### src/rtl/store_monitor.sv
// rtl/store_monitor.sv - watches data-memory stores and latches a PASS/FAIL/TIMEOUT verdict
module store_monitor #(
  parameter logic [31:0] RESULT_ADR     = 32'd252,
  parameter logic [31:0] EXPECT_DATA    = 32'd9,
  parameter int          STRICT         = 1,
  parameter int          IGNORE_EN      = 0,
  parameter logic [31:0] IGNORE_ADR     = 32'd96,
  parameter int          TIMEOUT_CYCLES = 160
) (
  input  logic        clk,
  input  logic        reset,
  input  logic        MemWrite,
  input  logic [31:0] DataAdr,
  input  logic [31:0] WriteData,
  output logic        Done,
  output logic        Pass,
  output logic        Fail,
  output logic        Timeout,
  output logic [31:0] Score,
  output logic [15:0] StoreCount,
  output logic [15:0] CycleCount
);

  typedef enum logic [2:0] {
    S_IDLE,
    S_RUN,
    S_PASS,
    S_FAIL,
    S_TIMEOUT
  } state_t;

  localparam logic [15:0] LAST_CYCLE = 16'(TIMEOUT_CYCLES - 1);
  localparam logic        STRICT_ON  = (STRICT != 0);
  localparam logic        IGNORE_ON  = (IGNORE_EN != 0);

  state_t      state_q, state_d;
  logic [31:0] score_q, score_d;
  logic [15:0] store_cnt_q, store_cnt_d;
  logic [15:0] cycle_cnt_q, cycle_cnt_d;
  logic        hit_result;
  logic        hit_ignore;
  logic        hit_other;
  logic        store_ends;

  always_comb begin
    hit_result = MemWrite && (DataAdr == RESULT_ADR);
    hit_ignore = MemWrite && IGNORE_ON && (DataAdr == IGNORE_ADR) && !hit_result;
    hit_other  = MemWrite && !hit_result && !hit_ignore;
    store_ends = hit_result || (hit_other && STRICT_ON);
  end

  always_comb begin
    state_d     = state_q;
    score_d     = score_q;
    store_cnt_d = store_cnt_q;
    cycle_cnt_d = cycle_cnt_q;
    unique case (state_q)
      S_IDLE: state_d = S_RUN;
      S_RUN: begin
        if (MemWrite && (store_cnt_q != 16'hFFFF)) store_cnt_d = store_cnt_q + 16'd1;
        if (cycle_cnt_q != 16'hFFFF) cycle_cnt_d = cycle_cnt_q + 16'd1;
        if (store_ends) begin
          score_d = WriteData;
          state_d = (hit_result && (WriteData == EXPECT_DATA)) ? S_PASS : S_FAIL;
        end else if (cycle_cnt_q == LAST_CYCLE) begin
          // the timeout edge is not counted, so CycleCount ends at TIMEOUT_CYCLES-1
          cycle_cnt_d = cycle_cnt_q;
          state_d     = S_TIMEOUT;
        end
      end
      default: ;
    endcase
  end

  always_ff @(posedge clk or posedge reset) begin
    if (reset) begin
      state_q     <= S_IDLE;
      score_q     <= 32'd0;
      store_cnt_q <= 16'd0;
      cycle_cnt_q <= 16'd0;
    end else begin
      state_q     <= state_d;
      score_q     <= score_d;
      store_cnt_q <= store_cnt_d;
      cycle_cnt_q <= cycle_cnt_d;
    end
  end

  assign Pass       = (state_q == S_PASS);
  assign Fail       = (state_q == S_FAIL);
  assign Timeout    = (state_q == S_TIMEOUT);
  assign Done       = Pass || Fail || Timeout;
  assign Score      = score_q;
  assign StoreCount = store_cnt_q;
  assign CycleCount = cycle_cnt_q;

endmodule
### config.mk
export PLATFORM = ihp-sg13g2
export DESIGN_NAME = store_monitor
export DESIGN_NICKNAME = d
export VERILOG_FILES = /design/src/rtl/store_monitor.sv
export SDC_FILE = /design/constraint.sdc
export NUM_CORES = 1
export LEC_CHECK = 0
export ABC_CLOCK_PERIOD_IN_PS = 1900
export BUFFER_PORTS_ARGS = -buffer_cell sg13g2_buf_2
export CAP_MARGIN = 40
export CORE_MARGIN = 25
export CORE_UTILIZATION = 49
export CTS_BUF_LIST = sg13g2_buf_4 sg13g2_buf_8 sg13g2_buf_16
export DETAILED_ROUTE_END_ITERATION = 6
export PLACE_DENSITY = 0.81
export SLEW_MARGIN = 10
export SYNTH_ARGS = -nofsm -noshare
export SYNTH_HDL_FRONTEND = slang
export SYNTH_SLANG_ARGS = --single-unit
### constraint.sdc
create_clock -name clk -period 1.9 [get_ports clk]
set_input_delay 0.38 -clock clk [delete_from_list [all_inputs] [get_ports clk]]
set_output_delay 0.38 -clock clk [all_outputs]
set_load 0.05 [all_outputs]
==> results of run 1 <==
[layer usage]
| metal | wire [um] | part of all wire | vias to the layer above |
|---|---|---|---|
| Metal1 | - | - | 1342 |
| Metal2 | 7240 | 0.53 | 1192 |
| Metal3 | 6380 | 0.47 | 29 |
| Metal4 | 105 | 0.0077 | 0 |
| Metal5 | 0 | 0 | - |
[critical path: stages, from the launching register on]
cell and delay (ns):
dfrbpq_1 0.21, inv_1 0.10, nor3_1 0.15, or2_1 0.11
buf_2 0.15
[layout make-up]
class,instances,area share
Clock buffer,17,0.0965
Clock inverter,13,0.00922
Inverter,8,0.00568
Multi-Input combinational cell,180,0.284
Sequential cell,67,0.428
Timing Repair Buffer,153,0.176
[worst max-delay path by stage]
| stage | startpoint | to | slack, ns |
|---|---|---|---|
| floorplan | reset | CycleCount[0]$_DFFE_PP0P_ | 0.14 |
| global placement | MemWrite | CycleCount[3]$_DFFE_PP0P_ | 0.41 |
| detailed placement | MemWrite | CycleCount[3]$_DFFE_PP0P_ | 0.32 |
| CTS | state_q[2]$_DFFE_PP0P_ | Done | 0.36 |
| global route | state_q[2]$_DFFE_PP0P_ | Done | 0.26 |
| finish | state_q[2]$_DFFE_PP0P_ | Done | 0.35 |
[through the flow]
step           instances  hold WS (ns)  cell area, um^2  total power (W)  setup WS, ns
2_1_floorplan        262         0.283             5580          0.00367         0.141
4_1_cts              438         0.103             7670          0.00603         0.361
3_3_place_gp         408         0.276             6860          0.00418         0.408
5_1_grt              438        0.0988             7670          0.00619         0.256
6_report             438         0.123             7670          0.00599         0.355
3_5_place_dp         408         0.277             6860          0.00421         0.318
[placed cells by master (no fill, tap or decap), types with 3 or more instances in the layout]
cell type  Yosys  final
nand2b_1       8      8
and2_1         5      5
nand3_1       14     14
or4_1          3      3
o21ai_1        5      5
mux2_1        38     38
inv_1          8     21
nor2b_1        6      6
nor3_1         4      4
nor2_1         8      8
or2_1          5      5
xnor2_1       14     14
nand2_1       20     20
and4_1         4      4
a21oi_1        6      6
buf_2          1    134
buf_16         0     16
buf_1          3     19
nand4_1       11     11
nor4_1        16     16
nor4_2         4      4
dfrbpq_1      67     67
[where the power goes]
group	switching (W)	internal, W
sequential	0.000193	0.00249
clock	0.000510	0.00130
combinational	0.00101	0.000479
total	0.00171	0.00427
[sequential cells by signal, indices dropped and copies added, names as in the netlist]
signal	cells
state_q	3
StoreCount	16
Score	32
CycleCount	16
[logic make-up after synthesis]
logic type / after synthesis
AO/OA/AOI/OAI: 14
flip-flops: 67
multiplexers: 38
XOR/XNOR: 16
AND/OR/NAND/NOR: 112
buffers and inverters: 15
==> impl_results.md, run 1 <==
- Part of the cycle the worst path needs: 0.813
- Post-CTS Repair Setup Buffers: 0
- Status: finished, violations left
- DRC violations left: 0
- First-pass GRT wire length: 19700 um
- Pwr/cell area: 781 nW/um^2
- Crit start category: flop
- Finished Core Util: 0.709
- Largest net degree at the start of global routing: 17
- Seq cells post-synth: 67
- Post-layout minimum cycle time: 1.55 ns
- Row count: 27
- Relative slew slack: 0.853
- Simple-Gate Fraction of Synth Area: 0.201
- Most common cell in the synthesized netlist: dfrbpq_1
- Post-synthesis sequential area ratio: 0.588
- Clk slew on worst S/H paths: 0.03 ns
- Area grow syn2layout: 37.5%
- Worst vdd ir: 7.17 mV
- Compound-Gate Fraction of Synth Area: 0.0247
- Clk Latency, worst-skew pair: 0.45 ns
- WL/cell: 31.3 um
- Die area: 24600 um^2
- CTS root buffer: buf_4
- Mean post-synth cell area: 21.3 um^2
- Reg2reg setup slack: 0.40 ns
- Worst-path fanout max: 5
- Post-DP HPWL: 11200 um
- GRT Metal4 Usage: 0
- Final setup fails: 0
- Busiest grt layer: Metal2
- Lkg Pwr: 261 nW
- Area of the multi-input gates: 2180 um^2
- Antenna cell count: 0
- Fill cell count: 484
- Max cap viols: 0
- Initial antenna violation count: 0
- Crit end category: output port
- Slew @ Worst Pin: 0.368 ns
- Fin nets: 494
- Synth Cell Area: 5580 um^2
- GRT Total Usage: 0.0748
- Synth top area cells: dfrbpq_1, mux2_1, xnor2_1, nor4_1, nand2_1
- Remaining Overflow, GRT: 0
- Final setup TNS: 0 ns
- Hold Violations, Final: 0
- Metal3 Usage GRT: 0.119
- Via count: 2563
- Synth top area share: 0.588
- Min-Delay Path Class: input port to flop
- DRT Pass-1 Iters: 4
- Beginning of the worst hold path: WriteData[8]
- CTS buffer count: 17
- Syn. warnings: 1
- RSZ-0062 raised after global routing: false
- Pins over their fanout limit: 1
- Area leader, netlist: dfrbpq_1
- Clock sink count: 67
- Commonest cells post-synth: dfrbpq_1, mux2_1, nand2_1, nor4_1
- Cells after Synth: 262
- Critical R2R Capture: CycleCount[3]$_DFFE_PP0P_
- Share of layout cells above drive strength 1: 0.358
- Metal2 Track Usage GR: 0.187
- Starting Density: 0.516
- Post-synthesis xor/xnor area fraction: 0.0416
- Failing checks: fanout limit
- Cells on worst reg2reg path: 6
- Reg2reg start: CycleCount[0]$_DFFE_PP0P_
- Htree depth: 4
- Top_reg_cell synth: dfrbpq_1
- Hold Path Sink: Score[8]$_DFFE_PP0P_
- Worst hold path cell count: 2
- Die W: 157 um
- DIE HEIGHT: 157 um
- Gpl congestion: 0.626
- Post-route ant nets: 0
- Tap cells: 0
- Main combinational cell family by area after synthesis: simple AND/OR/NAND/NOR gates
- Slew Limit Fails: 0
- Crit path kind: flop to output port
- Register area: 3280 um^2
- Floorplan core area: 10800 um^2
- Number of I/O pins: 135
- Worst clock skew: 0.00651 ns
- Hold bufs inserted after CTS: 0
- Buffers added on ports: 134
- Crit path DAT: 1.17 ns
- Initial DRC count: 156
- Vias in the first global route: 2682
- Via-per-instance ratio: 5.85
- Max Clk Rate: 0.647 GHz
- Synth Net Count: 329
- Multiplexer share of the synthesized area: 0.124
- Yosys cell types: 30
- Worst path required time: 1.52 ns
- CTS tree: done
- # resized after CTS: 0
- Max clock buf depth: 2
- Total wire length: 13700 um
Power figures use the tool's default switching activity.
==> run 2: changes to the inputs <==
- ABC_AREA: unset -> 1
- ABC_CLOCK_PERIOD_IN_PS: 1900 -> 1500
- CORE_UTILIZATION: 49 -> 50
- clock period: 1.9 -> 1.5 ns (I/O delays scaled with it)
==> run 2 against run 1 <==
The run still ends with fanout limit unresolved; worst hold slack worse by 0.099 ns; total power down 16%; wire length up 8.2%; global-route usage up 0.35 points; synthesized cell count up 39%; register-to-register slack worse by 0.40 ns; setup slack worse by 0.35 ns.
==> impl_results.md, run 2 <==
- Compound-Gate Fraction of Synth Area: 0.0683
- Main combinational cell family by area after synthesis: simple AND/OR/NAND/NOR gates
- Slowest cell on crit path: dfrbpq_2
- Final setup fails: 0
- Tap cells: 0
- CP max stage delay: 0.19 ns
- Seq cells post-synth: 67
- Initial DRC count: 194
- Synth top area share: 0.551
- Worst path required time: 1.83 ns
- Gpl congestion: 0.609
- Status: finished, violations left
- Critical path's top delay family: simple AND/OR/NAND/NOR gates
- Synth Net Count: 430
- Fill cell count: 506
- Most common cell after layout, fill and taps aside: buf_2
- Register area: 3300 um^2
- Simple-Gate Fraction of Synth Area: 0.238
- Min-Delay Path Class: input port to flop
- Crit path kind: flop to flop
- Row count: 28
- Slew @ Worst Pin: 0.326 ns
- CTS buffer count: 17
- Total wire length: 14900 um
- Part of the cycle the worst path needs: 1.00
- Post-synthesis sequential area ratio: 0.551
- Clock sink count: 67
- Share of layout cells above drive strength 1: 0.347
- Pins over their fanout limit: 1
- Floorplan core area: 11500 um^2
- Final setup TNS: 0 ns
- Max reg flops: 32
- Hold bufs inserted after CTS: 0
- Failing checks: fanout limit
- First-pass GRT wire length: 22400 um
- Multiplexer share of the synthesized area: 0.0244
- Vias in the first global route: 3209
- Max clock buf depth: 2
- Pwr/cell area: 592 nW/um^2
- Via-per-instance ratio: 5.43
- Critical R2R Capture: StoreCount[3]$_DFFE_PP0P_
- Number of I/O pins: 135
- WL/cell: 25.6 um
- Most common cell in the synthesized netlist: dfrbpq_1
- Buffers added on ports: 134
- Worst vdd ir: 11.1 mV
- GRT Total Usage: 0.0783
- Crit end category: flop
- Mean post-synth cell area: 16.4 um^2
- Worst-path fanout max: 8
- Worst clock skew: 0.00328 ns
- Initial antenna violation count: 0
- DIE HEIGHT: 159 um
- Die W: 159 um
- Post-route ant nets: 0
- Area grow syn2layout: 42.2%
- Starting Density: 0.518
- RSZ-0062 raised after global routing: true
- Area leader, netlist: dfrbpq_1
- Syn. warnings: 1
- CTS tree: done
- DRC violations left: 0
- Fin nets: 636
- CP Depth: 12
- DRT Pass-1 Iters: 4
- Reg2reg setup slack: 0.0002 ns
- Finished Layout Cells: 580
- Placed Cells: 531
- Htree depth: 4
- Crit path DAT: 1.83 ns
- Remaining Overflow, GRT: 0
- Post-synthesis xor/xnor area fraction: 0.0463
- Cells on worst reg2reg path: 12
- Largest net degree at the start of global routing: 17
- Antenna cell count: 0
- Max Clk Rate: 0.667 GHz
- Commonest cells after routing, fill and taps aside: buf_2, inv_1, dfrbpq_1, buf_1, nand3_1
- Hold Violations, Final: 0
- Max cap viols: 0
- Area of the multi-input gates: 2290 um^2
- CP Buf/Inv Count: 2
- Clk Latency, worst-skew pair: 0.45 ns
- Lkg Pwr: 256 nW
- Post-DP HPWL: 11900 um
- Synth Cell Area: 5950 um^2
- Commonest cells post-synth: dfrbpq_1, inv_1, nand3_1, nor2_1, nand2_1
- CTS root buffer: buf_4
- Cells after Synth: 363
- CP Capture Point: StoreCount[3]$_DFFE_PP0P_
- Clk slew on worst S/H paths: 0.03 ns
- Top_reg_cell synth: dfrbpq_1
- Cells along the critical path: nand2_2, nor3_2, nand4_1, nor3_2, nand4_1, buf_1, nor2_2, nand3_1, nand2_2, buf_4, nand3_1, nand2_1
- Reg2reg start: StoreCount[1]$_DFFE_PP0P_
- Slew Limit Fails: 0
- Via count: 3150
- Crit start category: flop
- Yosys cell types: 23
- Worst Setup SP: StoreCount[1]$_DFFE_PP0P_
- Relative slew slack: 0.870
- Die area: 25300 um^2
- Synth top area cells: dfrbpq_1, nand3_1, inv_1, a21oi_1, nor2_1
- Post-layout minimum cycle time: 1.50 ns
==> run 2: repair_timing <==
action,CTS,global route
gates resized for setup,8,18
setup buffers,5,15
gates cloned,0,0
setup endpoints to repair,36,53
pin swaps,3,15
==> run 2: worst min path at each step <==
stage / depth (start not counted) / end / slack, ns / startpoint
after floorplan: 2 / state_q[2]$_DFFE_PP0P_ / 0.31 / state_q[2]$_DFFE_PP0P_
after global placement: 1 / CycleCount[4]$_DFFE_PP0P_ / 0.29 / CycleCount[4]$_DFFE_PP0P_
after detailed placement: 1 / CycleCount[4]$_DFFE_PP0P_ / 0.28 / CycleCount[4]$_DFFE_PP0P_
after CTS: 3 / Score[21]$_DFFE_PP0P_ / 0.01 / WriteData[21]
after global routing: 3 / Score[22]$_DFFE_PP0P_ / 0.01 / WriteData[22]
final: 3 / Score[18]$_DFFE_PP0P_ / 0.02 / WriteData[18]
==> run 2: layout make-up <==
type                       instances  area share
multi-input combinational        232       0.271
sequential                        67       0.389
inverter                          51      0.0337
timing repair buffer             200       0.210
clock inverter                    13     0.00836
clock buffer                      17      0.0875
==> run 2: power breakdown <==
group	switching (W)	total (W)	internal [W]
combinational	0.000168	0.000266	0.0000977
clock	0.000639	0.00229	0.00165
sequential	0.0000167	0.00245	0.00244
==> run 2: metal layers <==
metal,vias to the layer above,track usage,wire length [um]
Metal1,1679,-,-
Metal2,1418,0.201,8430
Metal3,51,0.121,6270
Metal4,2,0,149
Metal5,-,0,7
==> run 2: cell families (layout without fill, tap and decap cells) <==
kind of cell,Yosys count,count (layout)
AOI/OAI and AO/OA,44,44
xor gates and xnor gates,19,19
buffers and inverters,64,281
DFF,67,67
muxes,8,8
and+or+nand+nor,161,161
==> run 2: metrics by stage <==
stage,total power [W],worst slack (ns),utilization,instance area [um^2],hold slack [ns]
final,0.00501,0.000185,0.737,8460,0.0240
after global routing,0.00516,-0.160,0.737,8460,0.0108
after CTS,0.00505,-0.00110,0.723,8300,0.0112
after detailed placement,0.00274,-0.0651,0.647,7430,0.284
after global placement,0.00274,0.0219,0.647,7430,0.285
after floorplan,0.00261,-0.222,-,6000,0.310
==> run 2: worst min-delay path, cell delays in order <==
cell	delay, ns
buf_2	0.06
inv_1	0.03
a21oi_1	0.05
==> run 3: changes to the inputs <==
- CORE_UTILIZATION: 50 -> 40
- CTS_CLUSTER_SIZE: unset -> 6
- GPL_TIMING_DRIVEN: unset -> 1
- PLACE_DENSITY: 0.81 -> 0.67
==> run 3 against run 2 <==
Largest cell class unchanged; highest routed layer is now Metal4; via count decreased by 2.8%; wire length decreased by 3.9%; global-route usage decreased by 1.2 points; the run still ends with fanout limit unresolved; register-to-register slack improved by 0.02 ns; utilization decreased by 14 points; first-iteration DRC count decreased by 57%; cell count increased by 1.0%; critical path type unchanged.
==> impl_results.md, run 3 (synthesized netlist as in run 2, its figures left out) <==
- Pre-CTS WS: -0.0123 ns
- P_sw: 0.000832 W
- CP max stage delay: 0.19 ns
- DIE HEIGHT: 172 um
- Pwr/cell area: 594 nW/um^2
- Fill cell count: 781
- Worst Setup SP: StoreCount[0]$_DFFE_PP0P_
- Antenna cell count: 0
- Status: finished, violations left
- Max Clk Rate: 0.674 GHz
- Part of the cycle the worst path needs: 0.989
- Worst clock skew: 0.00386 ns
- Final setup fails: 0
- Placed Cells: 538
- Row count: 31
- Clock group share of total power: 0.460
- RSZ-0062 raised after global routing: true
- Area grow syn2layout: 42.2%
- Internal: 0.00419 W
- Slowest cell on crit path: dfrbpq_2
- Crit start category: flop
- Beginning of the worst hold path: WriteData[24]
- First-pass GRT wire length: 21600 um
- Area of the multi-input gates: 2280 um^2
- Remaining Overflow, GRT: 0
- Number of I/O pins: 135
- Floorplan core area: 14200 um^2
- DRC violations left: 0
- Share of layout cells above drive strength 1: 0.326
- Relative slew slack: 0.869
- Tap cells: 0
- Initial DRC count: 84
- WL/cell: 24.4 um
- Buffers added on ports: 134
- Max clock buf depth: 2
- Register area: 3300 um^2
- Gpl congestion: 0.613
- Max cap viols: 0
- Max reg flops: 32
- Min-Delay Path Class: input port to flop
- Crit path kind: flop to flop
- Total wire length: 14300 um
- Worst-path fanout max: 6
- Pins over their fanout limit: 1
- Die W: 172 um
- Switching portion of total power: 0.166
- Starting Density: 0.418
- Post-layout minimum cycle time: 1.48 ns
- CTS buffer count: 17
- CTS tree: done
- Slew @ Worst Pin: 0.329 ns
- Flop pwr share: 0.488
- Combinational power share: 0.052
- Hold Violations, Final: 0
- Finished Layout Cells: 586
- Lkg Pwr: 416 nW
- Crit path DAT: 1.82 ns
- Reg2reg start: StoreCount[0]$_DFFE_PP0P_
- Vias in the first global route: 3269
- Die area: 29600 um^2
- Largest net degree at the start of global routing: 17
- CTS root buffer: buf_4
- Htree depth: 4
- Failing checks: fanout limit
- Clk Latency, worst-skew pair: 0.46 ns
- Slew Limit Fails: 0
- Finished Core Util: 0.595
- DRT Pass-1 Iters: 4
- Via count: 3062
- Worst setup margin: 0.0158 ns
- Via-per-instance ratio: 5.23
- Crit end category: flop
- Cells along the critical path: nand2_2, nor3_2, nand4_1, nor3_2, nand4_1, nor2_1, nand3_1, nand2_2, buf_4, nand3_1, nand2_1
- Commonest cells after routing, fill and taps aside: buf_2, inv_1, dfrbpq_1, buf_1, nand3_1
- GRT Total Usage: 0.0663
- Post-route ant nets: 0
- Clock sink count: 67
- Initial antenna violation count: 0
- Fin nets: 640
- Clk slew on worst S/H paths: 0.04 ns
- Worst path required time: 1.84 ns
- Worst vdd ir: 10.1 mV
- Most common cell after layout, fill and taps aside: buf_2
- Post-DP HPWL: 11700 um
-- run 3: cell types whose count changed in the layout (fill, tap and decap cells not counted), sizes merged --
cell,delta
buf,+3
dlygate4sd3,+1
inv,+2
-- run 3: per-stage QoR --
step	total power [W]	setup TNS, ns	hold WS [ns]	cell area (um^2)
finish	0.00502	0	0.0235	8460
global placement	0.00274	0	0.285	7470
detailed placement	0.00274	-0.0123	0.286	7470
global route	0.00517	-1.98	0.000487	8460
floorplan	0.00261	-4.61	0.310	6000
CTS	0.00506	0	0.00271	8330
-- run 3: critical path: cells and delay by family (launching register included) --
kind          cells  cell delay [ns]
simple gates     10             1.06
buf+inv           1             0.11
flops             1             0.19
-- run 3: power groups by stage --
stage,clock [W],sequential (W),combinational [W]
3_5_place_dp,0,0.00248,0.000262
4_1_cts,0.00235,0.00245,0.000264
5_1_grt,0.00244,0.00246,0.000282
2_1_floorplan,0,0.00256,0.0000523
3_3_place_gp,0,0.00248,0.000260
6_report,0.00231,0.00245,0.000260
-- run 3: what timing repair did --
item	in CTS	in global routing
pin swaps	2	16
setup buffers	3	12
hold endpoints to repair	1	0
resized for setup	0	13
endpoints found under the setup margin	12	36
hold buffers	1	0
-- run 3: area by class of cell --
type,instances,area share
Multi-Input combinational cell,232,0.269
Timing Repair Buffer,204,0.211
Sequential cell,67,0.390
Clock buffer,17,0.0875
Inverter,51,0.0330
Clock inverter,15,0.00965
-- run 3: final timing paths --
check | depth (start not counted) | slack, ns | end
worst min-delay path | 3 | 0.02 | Score[24]$_DFFE_PP0P_
worst max-delay path | 11 | 0.02 | StoreCount[10]$_DFFE_PP0P_
worst min register to register | 1 | 0.29 | CycleCount[7]$_DFFE_PP0P_
min in group asynchronous | 2 | 0.07 | StoreCount[0]$_DFFE_PP0P_
max in group asynchronous | 4 | 0.94 | Score[15]$_DFFE_PP0P_
worst max register to register | 11 | 0.02 | StoreCount[10]$_DFFE_PP0P_
-- run 3: per-layer routing --
metal   wire length, um  global-route usage  up-vias
Metal5                0                   0        -
Metal3             6670               0.112       23
Metal1                -                   -     1692
Metal2             7530               0.157     1347
Metal4               83                   0        0
